Note: the PDK is modified. The flow below ran on IHP SG13G2 with a modified .lib file, in which the cells' delays, pin capacitances and power were randomly rescaled. The results are therefore not those of the original IHP SG13G2. The other PDK files (.lef, .gds, wire RC) are unchanged.

### config.mk
export PLATFORM = ihp-sg13g2
export DESIGN_NAME = msk_state_loader
export DESIGN_NICKNAME = d
export VERILOG_FILES = /design/src/rtl/msk_state_loader.sv
export SDC_FILE = /design/constraint.sdc
export NUM_CORES = 1
export LEC_CHECK = 0
export BUFFER_PORTS_ARGS = -buffer_cell sg13g2_buf_2
export CAP_MARGIN = 20
export CORE_ASPECT_RATIO = 1.1
export CORE_MARGIN = 18
export CORE_UTILIZATION = 30
export CTS_BUF_LIST = sg13g2_buf_8
export CTS_CLUSTER_SIZE = 6
export DETAILED_ROUTE_END_ITERATION = 10
export GPL_TIMING_DRIVEN = 0
export LIB_FILES = /design/modified/sg13g2_stdcell_typ_1p20V_25C.lib
export PLACE_DENSITY_LB_ADDON = 0.12
export SYNTH_ARGS = -nofsm -noshare
export SYNTH_HDL_FRONTEND = slang
export SYNTH_SLANG_ARGS = --single-unit
### constraint.sdc
create_clock -name clk -period 11.3 [get_ports clk]
set_input_delay 1.695 -clock clk [delete_from_list [all_inputs] [get_ports clk]]
set_output_delay 1.695 -clock clk [all_outputs]
set_load 0.1 [all_outputs]
### src/rtl/msk_state_loader.sv
// Collects a d-share masked state from a narrow word stream and presents it on a valid/ready port.
// Shares are written through a common per-slot enable and are never combined with each other.
module msk_state_loader #(
    parameter int d      = 2,
    parameter int WORD   = 32,
    parameter int NWORDS = 4
) (
    input  logic                      clk,
    input  logic                      rst,
    input  logic                      abort,
    input  logic                      in_valid,
    output logic                      in_ready,
    input  logic [d*WORD-1:0]         in_data,
    output logic                      out_valid,
    input  logic                      out_ready,
    output logic [d*WORD*NWORDS-1:0]  out_state,
    output logic                      busy
);

    localparam int SW = WORD * NWORDS;
    localparam int CW = (NWORDS > 1) ? $clog2(NWORDS) : 1;

    typedef enum logic [1:0] {
        ST_IDLE = 2'd0,
        ST_LOAD = 2'd1,
        ST_FULL = 2'd2
    } state_t;

    state_t              state_r;
    state_t              state_nxt_s;
    logic [CW-1:0]       cnt_r;
    logic [CW-1:0]       cnt_nxt_s;
    logic                accept_s;
    logic [NWORDS-1:0]   wr_en_s;
    logic [d*SW-1:0]     data_r;
    logic                out_valid_r;
    logic                busy_r;

    assign in_ready  = (state_r != ST_FULL);
    assign out_valid = out_valid_r;
    assign busy      = busy_r;
    assign out_state = data_r;

    // Next-state, word counter and per-slot write enables
    always_comb begin
        state_nxt_s = state_r;
        cnt_nxt_s   = cnt_r;
        accept_s    = in_valid & (state_r != ST_FULL);
        wr_en_s     = '0;
        if (abort) begin
            state_nxt_s = ST_IDLE;
            cnt_nxt_s   = '0;
        end else begin
            for (int k = 0; k < NWORDS; k++) begin
                wr_en_s[k] = accept_s && (cnt_r == CW'(k));
            end
            case (state_r)
                ST_IDLE: begin
                    if (accept_s) begin
                        if (NWORDS == 1) begin
                            state_nxt_s = ST_FULL;
                            cnt_nxt_s   = '0;
                        end else begin
                            state_nxt_s = ST_LOAD;
                            cnt_nxt_s   = CW'(1);
                        end
                    end else begin
                        state_nxt_s = ST_IDLE;
                    end
                end
                ST_LOAD: begin
                    if (accept_s) begin
                        if (cnt_r == CW'(NWORDS - 1)) begin
                            state_nxt_s = ST_FULL;
                            cnt_nxt_s   = '0;
                        end else begin
                            cnt_nxt_s = cnt_r + CW'(1);
                        end
                    end else begin
                        state_nxt_s = ST_LOAD;
                    end
                end
                ST_FULL: begin
                    if (out_ready) begin
                        state_nxt_s = ST_IDLE;
                    end else begin
                        state_nxt_s = ST_FULL;
                    end
                end
                default: begin
                    state_nxt_s = ST_IDLE;
                    cnt_nxt_s   = '0;
                end
            endcase
        end
    end

    // Control registers; status outputs are decoded from the next state so they come straight off flops
    always_ff @(posedge clk or posedge rst) begin
        if (rst) begin
            state_r     <= ST_IDLE;
            cnt_r       <= '0;
            out_valid_r <= 1'b0;
            busy_r      <= 1'b0;
        end else begin
            state_r     <= state_nxt_s;
            cnt_r       <= cnt_nxt_s;
            out_valid_r <= (state_nxt_s == ST_FULL);
            busy_r      <= (state_nxt_s != ST_IDLE);
        end
    end

    // Share storage: each word slot is enabled independently of the data it holds
    always_ff @(posedge clk or posedge rst) begin
        if (rst) begin
            data_r <= '0;
        end else begin
            for (int k = 0; k < NWORDS; k++) begin
                if (wr_en_s[k]) begin
                    for (int i = 0; i < d; i++) begin
                        data_r[i*SW + k*WORD +: WORD] <= in_data[i*WORD +: WORD];
                    end
                end
            end
        end
    end

endmodule
### ihp-sg13g2_excerpts/config.mk
# Some lines of ihp-sg13g2/config.mk
# The design's config.mk overrides what is set with ?=.
export DONT_USE_CELLS += \
sg13g2_lgcp_1 \
sg13g2_sighold \
sg13g2_slgcp_1 \
sg13g2_dfrbp_2
export IO_PLACER_V ?= Metal2
export IO_PLACER_H ?= Metal3
export MIN_ROUTING_LAYER    ?= Metal2
export MAX_ROUTING_LAYER    ?= Metal5
### ihp-sg13g2_excerpts/tech.lef
# Some lines of ihp-sg13g2/lef/sg13g2_tech.lef
LAYER Metal2
  TYPE ROUTING ;
  DIRECTION VERTICAL ;
  PITCH 0.48 ;
  WIDTH 0.20 ;
END Metal2
LAYER Metal3
  TYPE ROUTING ;
  DIRECTION HORIZONTAL ;
  PITCH 0.42 ;
  WIDTH 0.20 ;
END Metal3
LAYER Metal4
  TYPE ROUTING ;
  DIRECTION VERTICAL ;
  PITCH 0.48 ;
  WIDTH 0.20 ;
END Metal4
LAYER Metal5
  TYPE ROUTING ;
  DIRECTION HORIZONTAL ;
  PITCH 0.42 ;
  WIDTH 0.20 ;
END Metal5
# Some lines of ihp-sg13g2/lef/sg13g2_stdcell.lef
SITE CoreSite
  CLASS CORE ;
  SIZE 0.48 BY 3.78 ;
END CoreSite
### ihp-sg13g2_excerpts/setRC.tcl
# Some lines of ihp-sg13g2/setRC.tcl
# Resistance in kohm and capacitance in pF, per um of wire. Final timing uses extracted values instead.
set_layer_rc -layer Metal2 -resistance 2.53519E-03 -capacitance 1.69121E-04
set_layer_rc -layer Metal3 -resistance 1.54329E-03 -capacitance 1.82832E-04
set_layer_rc -layer Metal4 -resistance 6.31424E-04 -capacitance 1.66454E-04
set_layer_rc -layer Metal5 -resistance 6.84051E-04 -capacitance 8.57431E-05
set_wire_rc -signal -resistance 2.07259E-03 -capacitance 1.73072E-04
set_wire_rc -clock -resistance 2.48603E-03 -capacitance 1.44812E-04
### ihp-sg13g2_excerpts/modified/cells.lib
/* Modified .lib (not the original IHP SG13G2 values) */
/* Excerpt of the modified library that the flow read. It holds, for a selection of cell families,
   the type with the most total area after synthesis (run 1). It also covers part of the worst setup
   path after layout (run 1). Delay tables are given for some arcs of that path, cut to the rows and
   columns near its slews and loads. Where several tables fit an arc's edges, the slowest sets its
   delay; tables that set no delay on this path are left out. The other tables are samples, cut to
   their first index points. Everything else is left out. */
/* /design/modified/sg13g2_stdcell_typ_1p20V_25C.lib (modified) */
library (sg13g2_stdcell_typ_1p20V_25C) {
  delay_model : table_lookup;
  capacitive_load_unit (1,pf);
  leakage_power_unit : "1pW";
  time_unit : "1ns";
  voltage_unit : "1V";
  nom_voltage : 1.2;
  power_lut_template (POWER_7x7ds1) {
    variable_1 : input_transition_time;
    variable_2 : total_output_net_capacitance;
  }
  lu_table_template (TIMING_DELAY_7x7ds1) {
    variable_1 : input_net_transition;
    variable_2 : total_output_net_capacitance;
  }
  power_lut_template (passive_POWER_7x1ds1) {
    variable_1 : input_transition_time;
  }
  cell (sg13g2_a21oi_1) {
    area : 9.072;
    cell_leakage_power : 123.635;
    pin (Y) {
      direction : "output";
      function : "!((A1*A2)+B1)";
      max_capacitance : 0.3;
      timing () {
        related_pin : "A1";
        timing_sense : negative_unate;
        timing_type : combinational;
        cell_rise (TIMING_DELAY_7x7ds1) {
          index_1 ("0.0186, 0.0966, 0.174");
          index_2 ("0.001, 0.0234");
          values ( \
            "0.0417501, 0.159046", \
            "0.0646565, 0.187934", \
            "0.0771956, 0.212222" \
          );
        }
      }
    }
    pin (A1) {
      direction : "input";
      capacitance : 0.00337559;
    }
    pin (A2) {
      direction : "input";
      capacitance : 0.00341543;
    }
    pin (B1) {
      direction : "input";
      capacitance : 0.00322368;
    }
  }
  cell (sg13g2_buf_2) {
    area : 9.072;
    pin (X) {
      direction : "output";
      function : "A";
      max_capacitance : 0.6;
      timing () {
        related_pin : "A";
        timing_sense : positive_unate;
        timing_type : combinational;
        cell_rise (TIMING_DELAY_7x7ds1) {
          index_1 ("0.0186, 0.0966");
          index_2 ("0.001, 0.0468");
          values ( \
            "0.0869059, 0.195613", \
            "0.144938, 0.255321" \
          );
        }
      }
    }
    pin (A) {
      direction : "input";
      capacitance : 0.0028288;
    }
  }
  cell (sg13g2_buf_8) {
    area : 23.5872;
    cell_leakage_power : 727.325;
    pin (X) {
      direction : "output";
      function : "A";
      max_capacitance : 2.4;
      internal_power () {
        related_pin : "A";
        rise_power (POWER_7x7ds1) {
          index_1 ("0.0186, 0.0966, 0.174");
          index_2 ("0.001, 0.1872");
          values ( \
            "0.0214055, 0.0238536", \
            "0.0209838, 0.0226778", \
            "0.0212473, 0.0223233" \
          );
        }
      }
    }
    pin (A) {
      direction : "input";
      capacitance : 0.00925104;
    }
  }
  cell (sg13g2_dfrbpq_1) {
    area : 48.9888;
    cell_leakage_power : 439.044;
    pin (Q) {
      direction : "output";
      function : "IQ";
      max_capacitance : 0.3;
      timing () {
        related_pin : "CLK";
        timing_sense : non_unate;
        timing_type : rising_edge;
        cell_rise (TIMING_DELAY_7x7ds1) {
          index_1 ("0.0186, 0.0966, 0.174");
          index_2 ("0.001, 0.0234");
          values ( \
            "0.164128, 0.232634", \
            "0.203577, 0.272687", \
            "0.23053, 0.299513" \
          );
        }
      }
    }
    pin (CLK) {
      direction : "input";
      capacitance : 0.00365598;
      internal_power () {
        rise_power (passive_POWER_7x1ds1) {
          index_1 ("0.0186, 0.0966, 0.174");
          values ( \
            "0.00607574, 0.00586328, 0.00587779" \
          );
        }
      }
    }
    pin (D) {
      direction : "input";
      capacitance : 0.0018739;
    }
    pin (RESET_B) {
      direction : "input";
      capacitance : 0.00671439;
    }
    ff (IQ,IQN) {
      clear : "RESET_B'";
      clocked_on : "CLK";
      next_state : "D";
    }
  }
  cell (sg13g2_inv_4) {
    area : 10.8864;
    cell_leakage_power : 307.306;
    pin (Y) {
      direction : "output";
      function : "!(A)";
      max_capacitance : 1.2;
      timing () {
        related_pin : "A";
        timing_sense : negative_unate;
        timing_type : combinational;
        cell_rise (TIMING_DELAY_7x7ds1) {
          index_1 ("0.0186, 0.0966, 0.174");
          index_2 ("0.001, 0.0936");
          values ( \
            "0.0240624, 0.12155", \
            "0.044735, 0.182627", \
            "0.0546781, 0.23089" \
          );
        }
      }
    }
    pin (A) {
      direction : "input";
      capacitance : 0.0144752;
    }
  }
  cell (sg13g2_mux2_1) {
    area : 18.144;
    cell_leakage_power : 295.607;
    pin (X) {
      direction : "output";
      function : "(!S*A0)+(S*A1)";
      max_capacitance : 0.3;
      timing () {
        related_pin : "S";
        timing_sense : negative_unate;
        timing_type : combinational;
        when : "(A0 * !A1)";
        cell_fall (TIMING_DELAY_7x7ds1) {
          index_1 ("0.174, 0.3294, 0.6408, 1.263");
          index_2 ("0.001, 0.0234, 0.039");
          values ( \
            "0.274438, 0.367997, 0.419682", \
            "0.31777, 0.411463, 0.463007", \
            "0.381152, 0.474879, 0.526557", \
            "0.468938, 0.563685, 0.615307" \
          );
        }
      }
      internal_power () {
        related_pin : "S";
        rise_power (POWER_7x7ds1) {
          index_1 ("0.0186, 0.0966");
          index_2 ("0.001, 0.0234, 0.039");
          values ( \
            "0.00662604, 0.00690388, 0.00692396", \
            "0.00655936, 0.00682311, 0.00686574" \
          );
        }
      }
    }
    pin (A0) {
      direction : "input";
      capacitance : 0.00333666;
    }
    pin (A1) {
      direction : "input";
      capacitance : 0.00346153;
    }
    pin (S) {
      direction : "input";
      capacitance : 0.00606037;
    }
  }
  cell (sg13g2_nand2_1) {
    area : 7.2576;
    cell_leakage_power : 100.745;
    pin (Y) {
      direction : "output";
      function : "!(A*B)";
      max_capacitance : 0.3;
    }
    pin (A) {
      direction : "input";
      capacitance : 0.00386715;
    }
    pin (B) {
      direction : "input";
      capacitance : 0.00399068;
    }
  }
  cell (sg13g2_nand3b_1) {
    area : 12.7008;
    pin (Y) {
      direction : "output";
      function : "!(!A_N*B*C)";
      max_capacitance : 0.3;
      timing () {
        related_pin : "A_N";
        timing_sense : positive_unate;
        timing_type : combinational;
        cell_rise (TIMING_DELAY_7x7ds1) {
          index_1 ("0.0186, 0.0966, 0.174, 0.3294");
          index_2 ("0.001, 0.0234");
          values ( \
            "0.0779692, 0.16969", \
            "0.125453, 0.218072", \
            "0.155608, 0.248855", \
            "0.198525, 0.294001" \
          );
        }
      }
    }
    pin (A_N) {
      direction : "input";
      capacitance : 0.00297823;
    }
    pin (B) {
      direction : "input";
      capacitance : 0.00398394;
    }
    pin (C) {
      direction : "input";
      capacitance : 0.00400639;
    }
  }
  cell (sg13g2_nor2_1) {
    area : 7.2576;
    cell_leakage_power : 103.654;
    pin (Y) {
      direction : "output";
      function : "!(A+B)";
      max_capacitance : 0.3;
      timing () {
        related_pin : "A";
        timing_sense : negative_unate;
        timing_type : combinational;
        cell_rise (TIMING_DELAY_7x7ds1) {
          index_1 ("0.0186, 0.0966, 0.174");
          index_2 ("0.001, 0.0234");
          values ( \
            "0.050757, 0.20923", \
            "0.0793888, 0.246888", \
            "0.0949463, 0.279747" \
          );
        }
      }
    }
    pin (A) {
      direction : "input";
      capacitance : 0.00282783;
    }
    pin (B) {
      direction : "input";
      capacitance : 0.00271473;
    }
  }
  cell (sg13g2_o21ai_1) {
    area : 9.072;
    cell_leakage_power : 113.976;
    pin (Y) {
      direction : "output";
      function : "!((A1+A2)*B1)";
      max_capacitance : 0.3;
      timing () {
        related_pin : "A1";
        timing_sense : negative_unate;
        timing_type : combinational;
        cell_rise (TIMING_DELAY_7x7ds1) {
          index_1 ("0.0186, 0.0966, 0.174");
          index_2 ("0.001, 0.0234");
          values ( \
            "0.0828835, 0.277297", \
            "0.118232, 0.31748", \
            "0.141216, 0.351869" \
          );
        }
      }
    }
    pin (A1) {
      direction : "input";
      capacitance : 0.00394471;
    }
    pin (A2) {
      direction : "input";
      capacitance : 0.0039085;
    }
    pin (B1) {
      direction : "input";
      capacitance : 0.00375527;
    }
  }
  cell (sg13g2_or2_2) {
    area : 10.8864;
    cell_leakage_power : 215.192;
    pin (X) {
      direction : "output";
      function : "(A+B)";
      max_capacitance : 0.6;
    }
    pin (A) {
      direction : "input";
      capacitance : 0.00240697;
    }
    pin (B) {
      direction : "input";
      capacitance : 0.00223796;
    }
  }
  cell (sg13g2_or3_2) {
    area : 14.5152;
    pin (X) {
      direction : "output";
      function : "(A+B+C)";
      max_capacitance : 0.6;
      timing () {
        related_pin : "C";
        timing_sense : positive_unate;
        timing_type : combinational;
        cell_rise (TIMING_DELAY_7x7ds1) {
          index_1 ("0.0186, 0.0966, 0.174");
          index_2 ("0.001, 0.0468");
          values ( \
            "0.0920629, 0.192229", \
            "0.148663, 0.250417", \
            "0.186648, 0.291921" \
          );
        }
      }
    }
    pin (A) {
      direction : "input";
      capacitance : 0.00253398;
    }
    pin (B) {
      direction : "input";
      capacitance : 0.00247111;
    }
    pin (C) {
      direction : "input";
      capacitance : 0.00234878;
    }
  }
}
# results with the modified .lib
==> Yosys cells after proc, flatten, opt, wreduce, memory -nomap -nowiden <==
Index checks and enable logic that the tools add are counted.
{ "word_totals": {"ram_bits": 0, "input_bits": 69, "output_inout_bits": 259, "ff_bits": 262, "elab_cells": 40, "rom_bits": 0, "n_memories": 0, "latch_bits": 0} }
{ "op_classes": {"bitwise": 1, "add_sub_neg": 1, "n_reduce_logical": 8, "n_mul": 0, "div": 0, "n_shift": 0, "eq_ne": 10, "muxes": 12, "n_lt_le_gt_ge": 0} }
{ "ops": {"columns": ["op", "n"], "rows": [
  ["two-way mux 2 bit", 8],
  ["one-hot mux 2 bit (3 select lines)", 2],
  ["equality test 2 bit, second input constant", 4],
  ["!= test 3 bit, second input constant", 2],
  ["equality test 2 x 1 -> 1 bit, second input constant", 2],
  ["logical AND 1 bit", 4],
  ["logical NOT 2 bit", 2],
  ["two-way mux 4 bit", 1],
  ["!= test 2 bit, second input constant", 2],
  ["AND reduction 3 bit", 1],
  ["adder 2 x 1 -> 2 bit, second input constant", 1],
  ["nonzero test 2 bit", 1],
  ["AND 1 bit", 1],
  ["two-way mux 1 bit", 1]
]} }

==> Depth between registers and ports, before layout <==
Gate-level depths: netlist (run 1).
{ "depth": {"depth_word": 6, "ltp_mapped": 8, "depth_no_buf": 6} }

==> Worst setup path after synthesis (run 1) <==
No wires, ideal clock.
{ "synth_path": {"path_kind": "input -> register", "start": "in in_valid", "end": "reg data_r[0], in the netlist out_state[0]", "setup_time_ns": 0.138, "path_buffers": 3, "t_arrival_ns": 2.833, "required_time_ns": 11.162, "slack_ns": 8.329, "cell_stages": 6, "cell_sequence": "buf_8 -> nand3b_1 -> or3_2 -> buf_16 -> buf_16 -> mux2_1"} }
{ "synth_via": {"elab_chain_len": 3} }
{ "synth_rtl": {"columns": ["item", "line", "text"], "rows": [
  ["from (decl)", "11", "input logic in_valid,"],
  ["AND 1 bit", "48", "accept_s = in_valid & (state_r != ST_FULL);"],
  ["logical AND 1 bit", "55", "wr_en_s[k] = accept_s && (cnt_r == CW'(k));"],
  ["two-way mux 4 bit", "50", "if (abort) begin"],
  ["to (signal, indexed assignment)", "121", "data_r[i*SW + k*WORD +: WORD] <= in_data[i*WORD +: WORD];"],
  ["to (decl)", "35", "logic [d*SW-1:0] data_r;"]
]} }
No other way between the ends.
A chain may end at the register's enable or synchronous reset.

==> Worst setup path in the final report (run 1) <==
{ "layout_path": {"start": "in abort", "end": "reg data_r[7], in the netlist out_state[7]"} }
{ "layout_via": {"elab_chain_len": 1} }
{ "layout_rtl": {"columns": ["item", "line", "text"], "rows": [
  ["from (decl)", "10", "input logic abort,"],
  ["two-way mux 4 bit", "50", null]
]} }
No other way between the ends.

==> Cells and area after synthesis (run 1), for the excerpt's cell types <==
{ "synth_cells_by_type": {"columns": ["cell_type", "n", "area_um2"], "rows": [
  ["dfrbpq_1", 261, 12786.1],
  ["mux2_1", 252, 4572.3],
  ["buf_8", 23, 542.5],
  ["nor2_1", 6, 43.5],
  ["o21ai_1", 3, 27.2],
  ["inv_4", 2, 21.8],
  ["nand2_1", 3, 21.8],
  ["or2_2", 2, 21.8],
  ["a21oi_1", 2, 18.1],
  ["or3_2", 1, 14.5],
  ["nand3b_1", 1, 12.7],
  ["other types (9)", 21, 493.5],
  ["total", 577, 18575.8]
]} }

==> Cell delays on the worst setup path of the routed design (run 1) <==
Loads are pin plus wire capacitance. Wire resistance can move a delay away from a plain table lookup.
{ "layout_launch": {"path_kind": "input -> register", "port_arrival_ns": 1.6950} }
{ "layout_path_arcs": {"columns": ["cell_type", "pins", "edge_in_out", "input_wire_delay_ns", "input_transition_ns", "load_cap_pF", "cell_delay_ns"], "rows": [
  ["buf_2", "A to X", "rise to rise", 0.0000, 0.0001, 0.0310, 0.1437],
  ["nand3b_1", "A_N to Y", "rise to rise", 0.0007, 0.1113, 0.0178, 0.2006],
  ["or3_2", "C to X", "rise to rise", 0.0003, 0.1321, 0.0195, 0.2077],
  ["buf_16", "A to X", "rise to rise", 0.0002, 0.0752, 0.0430, 0.1420],
  ["buf_1", "A to X", "rise to rise", 0.0006, 0.0414, 0.1676, 0.8121],
  ["buf_16", "A to X", "rise to rise", 0.0005, 1.0546, 0.0269, 0.3921],
  ["buf_1", "A to X", "rise to rise", 0.0007, 0.0934, 0.0782, 0.4647],
  ["mux2_1", "S to X", "rise to fall", 0.0020, 0.4982, 0.0046, 0.3671]
]} }
{ "layout_capture": {"t_arrival_ns": 4.4301, "required_time_ns": 11.6695, "slack_ns": 7.2394} }

# results with the modified .lib
==> results.yml, run 1 <==
place:
  numPortBuffers: 326
  gp_congestion: 0.566
  place_hpwl_microns: 35200
  dp_slack_ns: 6.52
clock_tree:
  clk_latency_ns: 0.51
  cts_made_buffers: 53
  cts_tree: "built"
  cts.clk_slew.worst_paths_ns: 0.05
  htree_levels: 3
  cts_sinks: 261
  cts_resized: 0
  postCtsSetupRepairBufs: 0
  cts_root_buf: "buf_8"
  holdBufCountCts: 0
  clk_path_buf_depth: 3
sta:
  max_clock_freq_mhz: 246
  period_share_pct: 35.9
  layout_setup_ws_ns: 7.24
  max-slew-margin-rel_pct: 57.9
  worst_pin_slew_ns: 1.05
  finalCriticalPeriod_ns: 4.06
  maxSlewViolCount: 0
  hold_ws_ns: 0.384
  finClkSkew_ns: 0.0162
  finalSetupViolations: 0
  finalHoldViolCount: 0
  rsz0062_at_grt: "no"
  drv_fanout: 0
die:
  taps: 0
  die-height_microns: 297
  fp-row-count: 68
  start_util_pct: 30.5
  die_w_microns: 273
  placeableCoreArea_sq_mm: 0.0608
  dieArea_sq_mm: 0.0812
  io_pins: 328
yosys:
  yosys_warnings: 1
  synthXorXnorAreaFrac_pct: 0
  synthFlopType: "dfrbpq_1"
  synth_cell_types: 20
  yosys.area_share.simple_pct: 0.908
  synth_cells: 577
  avgSynthCellArea_sq_um: 32.2
  synth_comb_area_leader: "multiplexers"
  syn_nets: 646
  yosysSeqAreaShare_pct: 68.8
  synth-seq-cells: 261
  synth_area_sq_mm: 0.0186
  synth_mux_area_share_pct: 25.0
  synth_compound_area_share_pct: 0.381
grt:
  antenna_found_initial: 0
  grt_pass1_wl_microns: 63300
  grt_max_degree: 9
  grt_pass1_vias: 7131
  grt_usage_pct: 7.12
  overflow: 0
hold_path:
  min_delay_path_depth: 1
  holdCritPathClass: "reg -> reg"
  hold_path.startpoint: "out_state[143]"
  min_to: "out_state[143]"
final_layout:
  final_layout_size_suffix_gt1_share_pct: 41.1
  antenna_cells: 0
  n_fill_cell: 3635
  layout_common_cells: "326 x buf_2, 261 x dfrbpq_1, 252 x mux2_1, 81 x buf_8, 72 x buf_1"
  syn_to_final_growth_pct: 26.1
  num-nets-final: 1099
  final_common_cell: "buf_2"
setup_path:
  crit_start: "abort"
  crit_type: "in -> reg"
  r2r_cells: 10
  cp.arrival_ns: 4.43
  r2r_setup_slack_ns: 8.05
  crit_fanout: 8
  required_ns: 11.67
  start_kind: "primary input"
  r2r-end: "out_state[7]"
  cp-end-kind: "flip-flop"
  reg2reg_from: "out_valid"
detailed_routing:
  wl_microns: 45000
  vias: 6093
  dr.pass1.iters: 4
  vias_per_cell: 5.90
  drc: 0
  final_antenna_net_count: 0
  routedWlPerCell_microns: 43.6
  dr.first_iter.drc_count: 191
power:
  p_leak_nw: 1870
  p_total_mw: 2.11
  ir_drop_mv: 0.849
  powerDensity_mw_per_mm2: 90.0
run_status:
  status: "finished clean"
job:
  cap_viol_max_count: 0
[layer usage]
metal   vias up  wire [microns]  share of wire [%]  GRT usage [%]
Metal4        0             259               0.58              0
Metal5        -               0                  0              0
Metal2     2895           22900                 51           16.2
Metal3       13           21800                 49           12.6
Metal1     3185               -                  -              -
[through the flow]
stage          instances  util (%)  cell area [sq um]  setup TNS [ns]
3_3_place_gp         903      35.4              21500         -486.64
5_1_grt             1033      38.5              23400               0
2_1_floorplan        577         -              18600               0
6_report            1033      38.5              23400               0
3_5_place_dp         975      36.3              22100               0
4_1_cts             1033      38.5              23400               0
[power by group]
group | switching [mW] | total (mW) | internal, mW
Sequential | 0.0563 | 0.847 | 0.791
Combinational | 0.637 | 0.750 | 0.112
Clock | 0.293 | 0.511 | 0.217
[cell type report]
| class | instances | area [sq um] | share of cell area [%] |
|---|---|---|---|
| Buffer | 30 | 860 | 3.67 |
| Clock buffer | 58 | 1370 | 5.84 |
| Inverter | 5 | 38.1 | 0.163 |
| Multi-Input combinational cell | 281 | 4890 | 20.9 |
| Sequential cell | 261 | 12800 | 54.6 |
| Timing Repair Buffer | 398 | 3480 | 14.9 |
[synth_stat cells, types with 2 or more instances]
cell	number	area [sq um]
inv_4	2	21.8
or2_2	2	21.8
mux2_1	252	4570
dfrbpq_1	261	12800
buf_8	23	543
o21ai_1	3	27.2
a21oi_1	2	18.1
nand2_1	3	21.8
inv_1	3	16.3
nor2_1	6	43.5
buf_16	7	318
mux2_2	4	79.8
nor3_1	2	18.1
[cell families (layout without fill, tap and decap cells)]
kind of cell | count (synthesis) | after routing
AOI/OAI and AO/OA | 7 | 7
buffers and inverters | 35 | 491
DFF | 261 | 261
muxes | 256 | 256
and+or+nand+nor | 18 | 18
[worst max-delay path, cell delays in order]
cell and delay [ns]:
buf_2 0.14, nand3b_1 0.20, or3_2 0.21, buf_16 0.14
buf_1 0.81, buf_16 0.39, buf_1 0.46, mux2_1 0.37
[state kept, by name, summed over array words and instances, names as in the netlist]
register   flops
busy           1
cnt_r          2
out_state    256
out_valid      1
state_r        1
[how the worst max path moves through the flow]
stage                                end  slack [ns]
final                       out_state[7]        7.24
after global routing      out_state[218]        6.95
after CTS                 out_state[222]        7.09
after detailed placement  out_state[218]        6.52
after global placement    out_state[226]       -2.11
after floorplan                     busy        0.98
Power figures use the tool's default switching activity.
==> run 2, diff against run 1 <==
- clock period: 11.3 -> 4 ns (I/O delays scaled with it)
# results with the modified .lib
==> run 2 against run 1 <==
  * Hold slack lost 0.082 ns
  * Cell count up 0.29%
  * Largest cell class unchanged
  * Clock power rose to 2.8 times the previous value
  * Largest power group unchanged
  * Setup slack worse by 6.5 ns
  * Total power increased to 2.8 times the previous value
  * Global-route usage shrank 0.068 points
  * Critical path type is now reg -> reg
  * Flip-flop and latch count unchanged
  * Utilization hardly changed
  * Sequential power grew to 2.8 times the previous value
  * Design area rose by 0.12%
  * Non-clock buffer count is 3 higher
==> results.yml, run 2 (same netlist as run 1, synthesis figures left out) <==
run_status:
  status: "finished clean"
sta:
  maxSlewViolCount: 0
  finalCriticalPeriod_ns: 3.27
  max-slew-margin-rel_pct: 58.9
  period_share_pct: 81.8
  finalHoldViolCount: 0
  hold_ws_ns: 0.301
  fin_tns_setup_ns: 0
  finClkSkew_ns: 0.00661
  finalSetupViolations: 0
  worst_pin_slew_ns: 1.03
  max_clock_freq_mhz: 306
  drv_fanout: 0
  rsz0062_at_grt: "no"
grt:
  grt_max_degree: 9
  globalRoutemetal3Util_pct: 13.4
  antenna_found_initial: 0
  grt_usage_pct: 7.05
  metal2_usage_pct: 14.8
  grt_use_metal4_pct: 0.0619
  grt_pass1_vias: 7149
  grt_busiest_layer: "Metal2"
  grt_pass1_wl_microns: 62800
  overflow: 0
die:
  io_pins: 328
  fp-row-count: 68
  placeableCoreArea_sq_mm: 0.0608
  taps: 0
  dieArea_sq_mm: 0.0812
  start_util_pct: 30.5
  die_w_microns: 273
  die-height_microns: 297
setup_path:
  cp.arrival_ns: 3.65
  crit_type: "reg -> reg"
  start_kind: "flip-flop"
  cp-end-kind: "flip-flop"
  crit_fanout: 8
  required_ns: 4.38
clock_tree:
  postCtsSetupRepairBufs: 0
  holdBufCountCts: 0
  cts_root_buf: "buf_8"
  cts_tree: "built"
  cts.clk_slew.worst_paths_ns: 0.05
  cts_made_buffers: 53
  htree_levels: 3
  clk_path_buf_depth: 3
  cts_resized: 0
  cts_sinks: 261
  clk_latency_ns: 0.51
place:
  dp.cells: 978
  gp_congestion: 0.565
  numPortBuffers: 326
  place_hpwl_microns: 35100
final_layout:
  n_fill_cell: 3626
  final_layout_size_suffix_gt1_share_pct: 41.1
  num-nets-final: 1102
  antenna_cells: 0
  syn_to_final_growth_pct: 26.2
  layout_common_cells: "326 x buf_2, 261 x dfrbpq_1, 252 x mux2_1, 81 x buf_8, 75 x buf_1"
  fin_util_pct: 38.6
  final_common_cell: "buf_2"
  largest_reg_flops: 256
  fin_cells: 1036
hold_path:
  holdCritPathClass: "in -> reg"
detailed_routing:
  vias_per_cell: 5.89
  metal4WireLength_microns: 239
  drc: 0
  wl_microns: 44900
  wl_metal2_microns: 21100
  final_antenna_net_count: 0
  dr.pass1.iters: 6
  routedWlPerCell_microns: 43.3
  metal3WireLength_microns: 23600
  vias: 6101
  dr.first_iter.drc_count: 181
power:
  p_leak_nw: 1870
  powerDensity_mw_per_mm2: 253
  ir_drop_mv: 2.19
  p_total_mw: 5.94
job:
  cap_viol_max_count: 0
-- run 2: cell types whose count changed in the layout (fill, tap and decap cells not counted), sizes merged --
cell and change:
buf +3
-- run 2: critical path: stages, from the launching register on --
cell and delay (ns):
dfrbpq_1 0.31, inv_4 0.08, nor2_2 0.13, inv_4 0.07, nand3b_1 0.13, or3_2 0.20, buf_16 0.14, buf_1 0.80
buf_16 0.39, buf_1 0.50, mux2_1 0.38
-- run 2: cell type report --
| type | instances | area [sq um] | share of cell area [%] |
|---|---|---|---|
| clock buffers | 58 | 1370 | 5.83 |
| multi-input cells | 281 | 4890 | 20.9 |
| repair buffers | 401 | 3500 | 14.9 |
| flip-flops and latches | 261 | 12800 | 54.5 |
| plain buffers | 30 | 860 | 3.67 |
| inverters | 5 | 43.5 | 0.186 |
-- run 2: metrics by stage --
stage,cell area [sq um],setup slack [ns]
2_1_floorplan,18600,1.03
3_3_place_gp,21500,-0.0574
3_5_place_dp,22100,0.376
4_1_cts,23500,0.622
5_1_grt,23500,0.441
6_report,23500,0.727
-- run 2: path summary, 6_finish.rpt --
path,from,endpoint,slack [ns],cells past startpoint
worst max-delay path,out_valid,out_state[8],0.73,10
worst min-delay path,abort,out_valid,0.30,2
worst max register to register,out_valid,out_state[8],0.73,10
worst min register to register,out_state[61],out_state[61],0.38,1
max in group asynchronous,rst,out_state[38],1.12,8
min in group asynchronous,rst,out_state[50],1.04,4
-- run 2: power by group --
| group | switching, mW | internal (mW) |
|---|---|---|
| combinational | 1.79 | 0.318 |
| clock | 0.815 | 0.613 |
| sequential | 0.162 | 2.23 |
| total | 2.77 | 3.17 |
-- run 2: routing by layer --
metal | up-vias | share of wire, %
Metal1 | 3186 | -
Metal2 | 2891 | 47
Metal3 | 24 | 52
Metal4 | 0 | 0.53
Metal5 | - | 0
